File: config.mk
export PLATFORM = asap7
export DESIGN_NAME = ascii_7seg_scroller
export DESIGN_NICKNAME = d
export VERILOG_FILES = /design/src/rtl/seg7_pkg.sv /design/src/rtl/ascii_to_seg7.sv /design/src/rtl/ascii_7seg_scroller.sv
export SDC_FILE = /design/constraint.sdc
export NUM_CORES = 1
export LEC_CHECK = 0
export BUFFER_PORTS_ARGS = -buffer_cell BUFx2_ASAP7_75t_R
export CAP_MARGIN = 20
export CORE_MARGIN = 3
export CORE_UTILIZATION = 40
export CORNER = TC
export DETAILED_ROUTE_END_ITERATION = 7
export PLACE_DENSITY = 0.6
export SKIP_CTS_REPAIR_TIMING = 1
export SYNTH_ARGS = -nofsm -noshare
export SYNTH_HDL_FRONTEND = slang
export SYNTH_HIERARCHICAL = 1
export SYNTH_MINIMUM_KEEP_SIZE = 0
export SYNTH_SLANG_ARGS = --single-unit
File: constraint.sdc
# times in ps, capacitances in fF
create_clock -name i_Clk -period 1580 [get_ports i_Clk]
set_clock_uncertainty 10 [all_clocks]
set_input_delay 316 -clock i_Clk [delete_from_list [all_inputs] [get_ports i_Clk]]
set_output_delay 316 -clock i_Clk [all_outputs]
set_load 2 [all_outputs]
File: src/rtl/seg7_pkg.sv
// Shared segment codes (A..G, A = MSB) and scroller state encoding.
// SEG_ACTIVE_LOW_EN selects the output polarity mask for common-anode digits.
package seg7_pkg;

    localparam logic [6:0] SEG_0     = 7'h7E;
    localparam logic [6:0] SEG_1     = 7'h30;
    localparam logic [6:0] SEG_2     = 7'h6D;
    localparam logic [6:0] SEG_3     = 7'h79;
    localparam logic [6:0] SEG_4     = 7'h33;
    localparam logic [6:0] SEG_5     = 7'h5B;
    localparam logic [6:0] SEG_6     = 7'h5F;
    localparam logic [6:0] SEG_7     = 7'h70;
    localparam logic [6:0] SEG_8     = 7'h7F;
    localparam logic [6:0] SEG_9     = 7'h7B;
    localparam logic [6:0] SEG_A     = 7'h77;
    localparam logic [6:0] SEG_B     = 7'h1F;
    localparam logic [6:0] SEG_C     = 7'h4E;
    localparam logic [6:0] SEG_D     = 7'h3D;
    localparam logic [6:0] SEG_E     = 7'h4F;
    localparam logic [6:0] SEG_F     = 7'h47;
    localparam logic [6:0] SEG_H     = 7'h37;
    localparam logic [6:0] SEG_L     = 7'h0E;
    localparam logic [6:0] SEG_O     = 7'h7E;
    localparam logic [6:0] SEG_P     = 7'h67;
    localparam logic [6:0] SEG_U     = 7'h3E;
    localparam logic [6:0] SEG_DASH  = 7'h01;
    localparam logic [6:0] SEG_BLANK = 7'h00;

`ifdef SEG_ACTIVE_LOW_EN
    localparam logic [6:0] SEG_POL = 7'h7F;
`else
    localparam logic [6:0] SEG_POL = 7'h00;
`endif

    typedef enum logic {
        ST_IDLE,
        ST_RUN
    } state_t;

endpackage

File: src/rtl/ascii_to_seg7.sv
// Combinational ASCII to 7-segment lookup (A..G, active-high).
// Lowercase folds to uppercase; unsupported codes give a blank digit.
module ascii_to_seg7
    import seg7_pkg::*;
(
    input  logic [7:0] ch,
    output logic [6:0] seg
);

    logic [7:0] up;

    always_comb begin
        up = ch;
        if (ch >= 8'h61 && ch <= 8'h7A) begin
            up = ch - 8'h20;
        end
        case (up)
            8'h30:   seg = SEG_0;
            8'h31:   seg = SEG_1;
            8'h32:   seg = SEG_2;
            8'h33:   seg = SEG_3;
            8'h34:   seg = SEG_4;
            8'h35:   seg = SEG_5;
            8'h36:   seg = SEG_6;
            8'h37:   seg = SEG_7;
            8'h38:   seg = SEG_8;
            8'h39:   seg = SEG_9;
            8'h41:   seg = SEG_A;
            8'h42:   seg = SEG_B;
            8'h43:   seg = SEG_C;
            8'h44:   seg = SEG_D;
            8'h45:   seg = SEG_E;
            8'h46:   seg = SEG_F;
            8'h48:   seg = SEG_H;
            8'h4C:   seg = SEG_L;
            8'h4F:   seg = SEG_O;
            8'h50:   seg = SEG_P;
            8'h55:   seg = SEG_U;
            8'h2D:   seg = SEG_DASH;
            default: seg = SEG_BLANK;
        endcase
    end

endmodule

File: src/rtl/ascii_7seg_scroller.sv
// Scrolling multi-digit ASCII message display for 7-segment digits.
// Define SEG_ACTIVE_LOW_EN for inverted (common-anode) segment outputs.
module ascii_7seg_scroller
    import seg7_pkg::*;
#(
    parameter int NUM_DIGITS = 2,
    parameter int MSG_LEN    = 16,
    parameter int SCROLL_DIV = 25_000_000
) (
    input  logic                       i_Clk,
    input  logic                       i_Rst,
    input  logic                       i_Wr_En,
    input  logic [$clog2(MSG_LEN)-1:0] i_Wr_Addr,
    input  logic [7:0]                 i_Wr_Char,
    input  logic [$clog2(MSG_LEN):0]   i_Len,
    input  logic                       i_Start,
    input  logic                       i_Stop,
    input  logic                       i_Pause,
    output logic [7*NUM_DIGITS-1:0]    o_Segments,
    output logic                       o_Running,
    output logic                       o_Wrap
);

    localparam int AW = $clog2(MSG_LEN);
    localparam int LW = AW + 1;
    localparam int TW = $clog2(SCROLL_DIV);
    localparam logic [LW-1:0] LEN_MAX  = LW'(MSG_LEN);
    localparam logic [TW-1:0] TICK_END = TW'(SCROLL_DIV - 1);

    state_t                  state;
    logic [7:0]              buffer [MSG_LEN];
    logic [LW-1:0]           len;
    logic [AW-1:0]           offset;
    logic [TW-1:0]           tick;
    logic                    wrap_q;
    logic [7*NUM_DIGITS-1:0] codes;
    logic [7*NUM_DIGITS-1:0] seg_q;
    logic [AW-1:0]           off_nxt;

    function automatic logic [AW-1:0] idx_inc(
        input logic [AW-1:0] cur,
        input logic [LW-1:0] n
    );
        return (({1'b0, cur} + LW'(1)) >= n) ? '0 : cur + AW'(1);
    endfunction

    function automatic logic [AW-1:0] win_idx(
        input logic [AW-1:0] off,
        input logic [LW-1:0] n,
        input int            k
    );
        logic [AW-1:0] r;
        r = off;
        for (int j = 0; j < k; j++) begin
            r = idx_inc(r, n);
        end
        return r;
    endfunction

    assign off_nxt = idx_inc(offset, len);

    always_ff @(posedge i_Clk) begin
        if (i_Rst) begin
            for (int i = 0; i < MSG_LEN; i++) begin
                buffer[i] <= 8'h20;
            end
        end else if (i_Wr_En && ({1'b0, i_Wr_Addr} < LEN_MAX)) begin
            buffer[i_Wr_Addr] <= i_Wr_Char;
        end
    end

    always_ff @(posedge i_Clk) begin
        if (i_Rst) begin
            state  <= ST_IDLE;
            len    <= LEN_MAX;
            offset <= '0;
            tick   <= '0;
            wrap_q <= 1'b0;
        end else begin
            wrap_q <= 1'b0;
            if (i_Stop) begin
                state  <= ST_IDLE;
                offset <= '0;
                tick   <= '0;
            end else if (i_Start) begin
                state  <= ST_RUN;
                offset <= '0;
                tick   <= '0;
                len    <= (i_Len == '0 || i_Len > LEN_MAX) ? LEN_MAX : i_Len;
            end else if (state == ST_RUN && !i_Pause) begin
                if (tick == TICK_END) begin
                    tick   <= '0;
                    offset <= off_nxt;
                    wrap_q <= (off_nxt == '0);
                end else begin
                    tick <= tick + TW'(1);
                end
            end
        end
    end

    for (genvar k = 0; k < NUM_DIGITS; k++) begin : g_dig
        logic [AW-1:0] idx;
        logic [6:0]    code;
        assign idx = win_idx(offset, len, k);
        ascii_to_seg7 u_dec (
            .ch  (buffer[idx]),
            .seg (code)
        );
        assign codes[7*k +: 7] = code;
    end

    // Stop blanks on the same edge it takes effect, not a cycle later.
    always_ff @(posedge i_Clk) begin
        if (i_Rst || i_Stop || state == ST_IDLE) begin
            seg_q <= {NUM_DIGITS{SEG_POL}};
        end else begin
            seg_q <= codes ^ {NUM_DIGITS{SEG_POL}};
        end
    end

    assign o_Segments = seg_q;
    assign o_Running  = (state == ST_RUN);
    assign o_Wrap     = wrap_q;

endmodule

# Yosys cells after proc, flatten, opt, wreduce, memory -nomap -nowiden
# Memory sizes are Yosys's and may differ from the RTL's. A register that Yosys moved wholly into a read port is not among the register bits.
# Cells that the tools add are included.
[totals] regBits=50 latchBits=0 mem_count=1 wordCells=101 out_inout_bits=16 inputBits=23 romBits=0 mem_bits_rw=128
[op_classes] addsub=5 n_eq_ne=45 n_mul=0 div=0 n_shift=0 mux=17 bitwise=4 order_cmp=6 reduce_logical=17
[mem_list] name="buffer" words=16 width=8 rd=2 rd_ports_with_merged_regs=1 wr=16 line="ascii_7seg_scroller.sv:31" text="logic [7:0] buffer [MSG_LEN];"
[ops] cell="one-hot mux 7 bit (21 select lines)" n=2
[ops] cell="== test 8 x 6 -> 1 bit, second input constant" n=22
[ops] cell="== test 8 x 7 -> 1 bit, second input constant" n=22
[ops] cell="adder 25 x 1 -> 25 bit, second input constant" n=1
[ops] cell="== test 25 bit, second input constant" n=1
[ops] cell="2-to-1 mux 25 bit" n=1
[ops] cell="2-to-1 mux 8 bit" n=3
[ops] cell=">= comparator 8 x 7 -> 1 bit, second input constant" n=2
[ops] cell="<= comparator 8 x 7 -> 1 bit, second input constant" n=2
[ops] cell="2-to-1 mux 4 bit" n=4
[ops] cell="subtractor 8 x 6 -> 8 bit, second input constant" n=2
[ops] cell="OR reduction 8 bit" n=1
[ops] cell="2-to-1 mux 1 bit" n=6
[ops] cell="OR reduction 2 bit" n=3
[ops] cell="adder 4 x 1 -> 5 bit, second input constant" n=1
[ops] cell=">= comparator 5 bit" n=1
[ops] cell="greater-than comparator 5 bit, second input constant" n=1
[ops] cell="zero test 5 bit" n=1
[ops] cell="2-to-1 mux 5 bit" n=1
[ops] cell="OR reduction 5 bit" n=1
[ops] cell="adder 4 x 1 -> 4 bit, second input constant" n=1
[ops] cell="zero test 4 bit" n=1
[ops] cell="NOT 1 bit" n=4
[ops] cell="AND reduction 2 bit" n=2
[ops] cell="other kinds (4)" n=8

# Logic depth before layout (Yosys ltp)
# Gate-level depths: netlist of run 1.
# An unclocked memory read counts as a cell.
[logic_depth] ltp_word=10 mapped_depth=16

# Modules after synthesis
# The synthesis of run 1 kept the hierarchy.
[by_module_without_submodules] mod="ascii_7seg_scroller" seq_area_each_um2=53.071 n_inst=1 cells_each=1210 area_each_um2=147.185
[by_module_without_submodules] mod="ascii_to_seg7" seq_area_each_um2=0.000 n_inst=2 cells_each=74 area_each_um2=7.100

# Worst setup path before layout of run 1
# Ideal clock, no wire load.
[synth_path] path_kind="in2reg" startpoint="input port i_Pause" endpoint="register tick[22]" n_path_buf=0 path_slack_ps=927.1 setup_time_ps=20.3 path_stages=7 t_arrival_ps=622.6 t_required_ps=1549.7 path_cell_list="OR5x1 OR4x1 OR5x1 OR5x1 OR2x2 NAND2x1 AND3x1"
[synth_via] elab_chain_cells=2
[synth_lines] item="start: declaration" line="ascii_7seg_scroller.sv:18" text="input logic i_Pause,"
[synth_lines] item="zero test 1 bit" line="ascii_7seg_scroller.sv:90" text="end else if (state == ST_RUN && !i_Pause) begin"
[synth_lines] item="logical AND 1 bit" line="ascii_7seg_scroller.sv:90"
[synth_lines] item="end signal: assignment" line="ascii_7seg_scroller.sv:96" text="tick <= tick + TW'(1);"
[synth_lines] item="end: declaration" line="ascii_7seg_scroller.sv:34" text="logic [TW-1:0] tick;"
# No other way between the ends.
# A chain may end at the register's enable or synchronous reset.

# Worst setup path after layout of run 1
[layout_path] startpoint="register offset[2], in the netlist g_dig[0].idx[2]" endpoint="register seg_q[7], in the netlist o_Segments[7]"
[layout_via] elab_chain_cells=10 elab_cells_between_ends=34
[layout_lines] item="start: declaration" line="ascii_7seg_scroller.sv:33" text="logic [AW-1:0] offset;"
[layout_lines] item="start signal: assignment" line="ascii_7seg_scroller.sv:93" text="offset <= off_nxt;"
[layout_lines] item="adder 4 x 1 -> 5 bit" line="ascii_7seg_scroller.sv:44" text="return (({1'b0, cur} + LW'(1)) >= n) ? '0 : cur + AW'(1);"
[layout_lines] item=">= comparator 5 bit" line="ascii_7seg_scroller.sv:44"
[layout_lines] item="2-to-1 mux 4 bit (*)" line="ascii_7seg_scroller.sv:44"
[layout_lines] item="memory read (16 x 8 bit) (*)"
[layout_lines] item=">= comparator 8 x 7 -> 1 bit or <= comparator 8 x 7 -> 1 bit (tied branches)" line="ascii_to_seg7.sv:14" text="if (ch >= 8'h61 && ch <= 8'h7A) begin"
[layout_lines] item="logical AND 1 bit" line="ascii_to_seg7.sv:14"
[layout_lines] item="2-to-1 mux 8 bit (*)" line="ascii_to_seg7.sv:14"
[layout_lines] item="== test 8 x 6 -> 1 bit or == test 8 x 7 -> 1 bit (tied branches)" line="ascii_to_seg7.sv:17" text="case (up)"
[layout_lines] item="OR reduction 2 bit (no line)"
[layout_lines] item="one-hot mux 7 bit (21 select lines) (*)" line="ascii_to_seg7.sv:17"
[layout_lines] item="net g_dig[1].code[0]" line="ascii_7seg_scroller.sv:104" text="logic [6:0] code;"
[layout_lines] item="end signal: assignment" line="ascii_7seg_scroller.sv:116" text="seg_q <= {NUM_DIGITS{SEG_POL}};"
[layout_lines] item="end signal: assignment" line="ascii_7seg_scroller.sv:118" text="seg_q <= codes ^ {NUM_DIGITS{SEG_POL}};"
[layout_lines] item="end: declaration" line="ascii_7seg_scroller.sv:37" text="logic [7*NUM_DIGITS-1:0] seg_q;"
# The timed path passes the listed nets; every way through them passes the cells marked *.

==> run_results.csv, run 1 <==
group,metric,value,unit
timing,hold_viol,0,
worst_setup_path,cp-start-kind,"register",
logic_synthesis,synth_cell_types,37,
place,port_buffers,38,
global_route,grt_pass1_vias,10100,
worst_setup_path,crit_family,"simple AND/OR/NAND/NOR gates",
hold_path,whs_path_depth,2,
logic_synthesis,synth_area_leader_cell,"DFFHQNx1",
timing,drv_slew,0,
worst_setup_path,ff2ff_path_depth,13,
worst_setup_path,cp.required,1654,ps
detailed_routing,first_pass_iters,4,
worst_setup_path,cp-end-kind,"register",
logic_synthesis,syn_inst,1358,
power,power,276,uW
global_route,grt-ovfl-total,0,
place,dpl_cell_area,161,sq um
logic_synthesis,ys_ff_latch,182,
worst_setup_path,max_stage_delay,118,ps
worst_setup_path,cp_data_arrival_time,792,ps
timing,tns,0,ps
power,p_leak,180,nW
place,dp_hpwl,2790,microns
clock_network,cts_max_level,4,
layout,drive_gt1_share,32.0,%
logic_synthesis,syn-num-nets,1381,
floorplan,die-height,26.1,microns
detailed_routing,drcViolationCount,0,
timing,setup_viol,0,
run,maxCapViolCount,0,
timing,relSlewSlack,20.3,%
power,vdd.ir_drop.worst,0.603,mV
detailed_routing,drt_iter0_drc,386,
layout,fin_area,168,sq um
detailed_routing,via_count,12500,
detailed_routing,wl_per_cell,2.73,microns
timing,tightestPinTransition,255,ps
logic_synthesis,synth.avg_cell_area,0.119,sq um
clock_network,cts_sinks,182,
worst_setup_path,path_buf_inv,0,
logic_synthesis,synth_area_leaders,"DFFHQNx1, OA21x2, AO21x1, OA211x2, AND3x1",
worst_setup_path,path_cells,"NOR3x1 -> AND4x1 -> AND3x1 -> AO21x1 -> OR3x1 -> AO21x1 -> OAI22x1 -> NOR2x2 -> AND3x2 -> AO21x1 -> AO32x1 -> OR5x1 -> AND2x2",
worst_setup_path,path_common_cell,"AO21x1",
hold_path,hold_path.class,"reg -> reg",
global_route,track_usage,6.84,%
clock_network,insertion_delay,96,ps
floorplan,initial_core_util,40.9,%
clock_network,path_clk_slew,21,ps
floorplan,row_count,73,
layout,finish.net_count,1343,
global_route,grt_pass1_wl,5890,microns
clock_network,cts.path.max_buffers,2,
detailed_routing,antenna_left,0,
power,p_per_area,1650,nW/um^2
place,place_congestion,0.603,
floorplan,ios,39,
worst_setup_path,critical_path.slowest_cell,"DFFHQNx1",
logic_synthesis,yosys_warnings,34,
run_status,status,"finished, final reports clean",
detailed_routing,vias_per_cell,8.42,
floorplan,core,395,sq um
timing,min_period,719,ps
timing,fin_hold_ws,55.3,ps
timing,finalCritPeriodShare,45.5,%
timing,clock.fmax,1390,MHz
floorplan,die_x,26.1,microns
logic_synthesis,synth_area,161,sq um
logic_synthesis,synth_top_area_share,32.9,%
detailed_routing,drt_wl_total,4050,microns
layout,num_antenna_cells,0,
clock_network,numCtsBuffers,17,
worst_setup_path,path_class,"reg -> reg",
layout,syn_to_final_growth,3.86,%
worst_setup_path,path_max_fanout,22,
worst_setup_path,cp.depth,13,
timing,grt_setup_unrepaired,"no",
clock_network,cts_tree,"done",
logic_synthesis,synth_seq_area_share,32.9,%
logic_synthesis,synthFlopType,"DFFHQNx1",
logic_synthesis,postSynth.asyncResetShare,0,%
global_route,grt_max_degree,73,
clock_network,cts-root-buf,"BUFx4",
floorplan,die-area,680,sq um
## sequential cells by signal, summed over array words and instances (netlist names), named ones only
| register | count |
|---|---|
| buffer | 128 |
| g_dig.idx | 4 |
| len | 5 |
| o_Running | 1 |
| o_Segments | 14 |
| o_Wrap | 1 |
| tick | 25 |
## path summary, 6_finish.rpt
| path | to | slack [ps] | startpoint |
|---|---|---|---|
| worst max register to register | o_Segments[7]$_SDFF_PP0_ | 861 | g_dig[0].idx[2]$_SDFFE_PP0P_ |
| worst min register to register | tick[2]$_SDFFE_PP0P_ | 55 | tick[2]$_SDFFE_PP0P_ |
| worst max-delay path | o_Segments[7]$_SDFF_PP0_ | 861 | g_dig[0].idx[2]$_SDFFE_PP0P_ |
| worst min-delay path | tick[2]$_SDFFE_PP0P_ | 55 | tick[2]$_SDFFE_PP0P_ |
## area by class of cell
class / instances / area, sq um
clock buffers: 20 / 3.99
clock inverters: 12 / 2.17
fillers: 1990 / 227
inverters: 139 / 6.12
multi-input cells: 936 / 94.6
flip-flops and latches: 182 / 53.1
well taps: 146 / 4.26
repair buffers: 44 / 3.35
## worst reg2reg max path, stage delays in order, from the launching register on
cell,delay (ps)
DFFHQNx1,118
NOR3x1,111
AND4x1,50
AND3x1,25
AO21x1,48
OR3x1,62
AO21x1,34
OAI22x1,50
NOR2x2,39
AND3x2,34
AO21x1,28
AO32x1,35
OR5x1,47
AND2x2,22
## Yosys cell counts, types with 6 or more instances
cell,n
NAND2x1,78
AO21x1,186
OAI21x1,55
OR2x2,18
OR3x1,61
OA21x2,160
AO31x2,6
NOR2x1,27
OAI22x1,8
XOR2x2,7
BUFx2,92
AND2x2,51
DFFHQNx1,182
OA222x2,10
OA22x2,14
NAND3x1,7
OR5x1,8
OR4x1,18
AND4x1,21
OA211x2,68
AND3x1,90
INVx1,137
AO32x1,17
BUFx3,7
## kinds of logic after synthesis
kind of cell           count (synthesis)  synth area share, %
AO/OA/AOI/OAI                        535                 35.2
XOR/XNOR                              11                 1.10
buffers and inverters                240                 8.50
flip-flops                           182                 32.9
AND/OR/NAND/NOR                      390                 22.3
## cell usage in the layout, fill, tap and decap left out, types with 3 or more instances in the layout
cell and count:
AOI21x1 3, XOR2x2 7, OAI22x1 8, OR5x1 8
NAND2x1 78, INVx2 3, DFFHQNx2 3, INVx5 3
XNOR2x2 3, AND2x4 3, DFFHQNx1 179, OA21x2 160
BUFx3 5, AO32x1 17, AND4x1 21, AND3x1 90
AO221x1 5, BUFx2 39, OA22x2 14, BUFx10 16
OR4x1 18, INVx1 136, CKINVDCx6p67 3, OAI21x1 55
OA211x2 68, AO21x1 186, OA222x2 10, AND2x2 51
OR3x1 61, AO31x2 6, NAND3x1 7, INVx6 3
OR2x2 18, NOR2x1 27
## per-stage QoR
stage / instances / utilization, % / setup slack, ps
after floorplan: 1358 / - / 927
after global placement: 1447 / 40.9 / 881
after detailed placement: 1447 / 40.9 / 868
after CTS: 1479 / 42.4 / 865
after global routing: 1479 / 42.4 / 838
final: 1479 / 42.4 / 861
## power breakdown
group / switching (mW) / internal [mW]
Sequential: 0.00191 / 0.139
Clock: 0.0595 / 0.0575
Combinational: 0.0113 / 0.00717
## layer usage
metal / global-route usage (%) / wire [microns] / up-vias
M1: - / - / 4746
M2: 17.4 / 1750 / 6935
M3: 12.7 / 1870 / 734
M4: 1.79 / 369 / 43
M5: 1.34 / 56 / 0
M6: 0 / 0 / 0
M7: 0 / 0 / -
(Power assumes the default switching activity.)
==> run 2, diff against run 1 <==
--- a/config.mk
+++ b/config.mk
@@ -5,6 +5,7 @@
 export SDC_FILE = /design/constraint.sdc
 export NUM_CORES = 1
 export LEC_CHECK = 0
+export ABC_AREA = 1
 export BUFFER_PORTS_ARGS = -buffer_cell BUFx2_ASAP7_75t_R
 export CAP_MARGIN = 20
 export CORE_MARGIN = 3
==> constraint.sdc (replaced) <==
# times in ps, capacitances in fF
create_clock -name i_Clk -period 705 [get_ports i_Clk]
set_clock_uncertainty 10 [all_clocks]
set_input_delay 141 -clock i_Clk [delete_from_list [all_inputs] [get_ports i_Clk]]
set_output_delay 141 -clock i_Clk [all_outputs]
set_load 2 [all_outputs]
==> run_results.csv, run 2 <==
group,metric,value,unit
worst_setup_path,path_max_fanout,58,
timing,min_period,684,ps
floorplan,die_x,26.8,microns
power,vdd.ir_drop.worst,1.80,mV
layout,finish.net_count,1504,
logic_synthesis,syn_inst,1492,
logic_synthesis,syn-num-nets,1515,
power,p_leak,175,nW
place,dp_hpwl,3020,microns
place,place_congestion,0.592,
logic_synthesis,synth.avg_cell_area,0.116,sq um
place,port_buffers,38,
timing,tightestPinTransition,224,ps
detailed_routing,wl_per_cell,2.59,microns
layout,fin_area,181,sq um
global_route,grt-ovfl-total,0,
clock_network,cts_sinks,182,
clock_network,cts_tree,"done",
worst_setup_path,cp-start-kind,"register",
clock_network,numCtsBuffers,17,
floorplan,ios,39,
detailed_routing,vias_per_cell,7.84,
floorplan,row_count,75,
logic_synthesis,synth_seq_area_share,30.8,%
timing,relSlewSlack,30.1,%
clock_network,path_clk_slew,19,ps
detailed_routing,first_pass_iters,4,
detailed_routing,drt_wl_total,4260,microns
logic_synthesis,postSynth.asyncResetShare,0,%
detailed_routing,antenna_left,0,
logic_synthesis,synthFlopType,"DFFHQNx1",
logic_synthesis,synth_cell_types,32,
logic_synthesis,synth_area_leader_cell,"DFFHQNx1",
global_route,track_usage,7.16,%
worst_setup_path,cp_data_arrival_time,749,ps
layout,layout_common_cells,"INVx1, NAND2x1, DFFHQNx1, NOR2x1, AO32x1",
timing,grt_setup_unrepaired,"no",
worst_setup_path,path_class,"reg -> reg",
floorplan,die-height,26.8,microns
power,power,664,uW
detailed_routing,via_count,12900,
timing,tns,0,ps
run_status,status,"finished, final reports clean",
timing,finalCritPeriodShare,97.0,%
power,p_per_area,3680,nW/um^2
detailed_routing,drt_iter0_drc,287,
timing,hold_viol,0,
layout,filler_cell_count,2147,
logic_synthesis,synth_area_leaders,"DFFHQNx1, NAND2x1, AO32x1, NOR2x1, OA21x2",
layout,seq_area,53.1,sq um
hold_path,hold_path.class,"reg -> reg",
timing,drv_slew,0,
logic_synthesis,synth_top_area_share,30.8,%
timing,setup_viol,0,
layout,syn_to_final_growth,4.84,%
layout,final_util,43.1,%
logic_synthesis,synth_area,172,sq um
place,dpl_cell_area,175,sq um
layout,multiInputGateArea,102,sq um
worst_setup_path,cp.required,770,ps
layout,drive_gt1_share,19.3,%
layout,layout_commonest_cell,"INVx1",
floorplan,core,419,sq um
run,maxCapViolCount,0,
global_route,grt_pass1_wl,6470,microns
layout,num_antenna_cells,0,
clock_network,cts.path.max_buffers,2,
layout,largest_reg_flops,128,
logic_synthesis,ys_top_cells_by_count,"INVx1, NAND2x1, DFFHQNx1",
timing,clock.fmax,1460,MHz
detailed_routing,drcViolationCount,0,
clock_network,cts_max_level,4,
layout,top_register,"buffer",
global_route,grt_max_degree,65,
clock_network,cts-root-buf,"BUFx4",
clock_network,insertion_delay,92,ps
floorplan,initial_core_util,41.2,%
worst_setup_path,cp-end-kind,"register",
floorplan,die-area,716,sq um
global_route,grt_pass1_vias,11400,
logic_synthesis,synth.most_common_cell,"INVx1",
logic_synthesis,yosys_warnings,34,
logic_synthesis,ys_ff_latch,182,
-- run 2: cell count changes after synthesis, moves of 59 or more --
cell,previous run,this run
NOR2x1,27,148
AO21x1,186,76
NAND2x1,78,183
AO32x1,17,120
INVx1,137,222
AOI21x1,3,82
OA211x2,68,5
AND3x1,90,30
OA21x2,160,101
-- run 2: layer usage --
metal	vias up	routed length, microns	share of wire [%]	global-route usage [%]
M1	5024	-	-	-
M2	7074	1740	41	17.2
M3	726	2030	48	14.0
M4	59	417	9.8	2.22
M5	0	71	1.7	1.21
M6	0	0	0	0
M7	-	0	0	0
-- run 2: final timing paths --
path,startpoint,to,cells past startpoint,slack [ps]
min,tick[11]$_SDFFE_PP0P_,tick[11]$_SDFFE_PP0P_,1,44
max,g_dig[0].idx[1]$_SDFFE_PP0P_,o_Segments[13]$_SDFF_PP0_,20,21
min reg2reg,tick[11]$_SDFFE_PP0P_,tick[11]$_SDFFE_PP0P_,1,44
max reg2reg,g_dig[0].idx[1]$_SDFFE_PP0P_,o_Segments[13]$_SDFF_PP0_,20,21
-- run 2: cell type report --
| class | instances | area share [%] |
|---|---|---|
| inverter | 226 | 5.54 |
| tap | 150 | 2.42 |
| sequential | 182 | 29.4 |
| clock inverter | 9 | 0.605 |
| multi-input combinational | 991 | 56.4 |
| timing repair buffer | 63 | 2.94 |
| clock buffer | 23 | 2.73 |
-- run 2: kinds of logic (layout without fill, tap and decap cells) --
kind of cell | after synthesis | after routing | synth area share [%]
AO/OA/AOI/OAI | 463 | 463 | 29.7
AND/OR/NAND/NOR | 525 | 525 | 29.1
XOR/XNOR | 3 | 3 | 0.279
buffers and inverters | 319 | 321 | 10.2
flip-flops | 182 | 182 | 30.8
-- run 2: power breakdown --
group / internal (mW) / switching [mW] / total [mW]
sequential: 0.310 / 0.00254 / 0.313
clock: 0.154 / 0.126 / 0.280
combinational: 0.0224 / 0.0494 / 0.0719
total: 0.486 / 0.178 / 0.664
-- run 2: worst max-delay path, cell delays in order, from the launching register on --
cell and delay, ps:
DFFHQNx2 83, NOR3x1 36, XOR2x2 46, OAI21x1 12
OAI21x1 23, AOI21x1 16, BUFx10 35, NAND2x1 37
NAND2x1 17, AOI21x1 15, OAI21x1 14, NAND2x1 35
NOR2x2 31, NAND2x2 38, OAI21x1 47, INVx4 23
NAND2x2 11, OAI21x1 19, NOR3x2 26, NAND2x1 14
AND4x1 31
-- run 2: per-stage QoR --
stage | cells | hold slack [ps] | worst slack, ps
floorplan | 1492 | 41.7 | 110
global placement | 1612 | 43.4 | 27.0
detailed placement | 1612 | 44.2 | 14.6
CTS | 1644 | 44.2 | 9.12
global route | 1644 | 45.8 | 3.86
finish | 1644 | 43.6 | 21.0
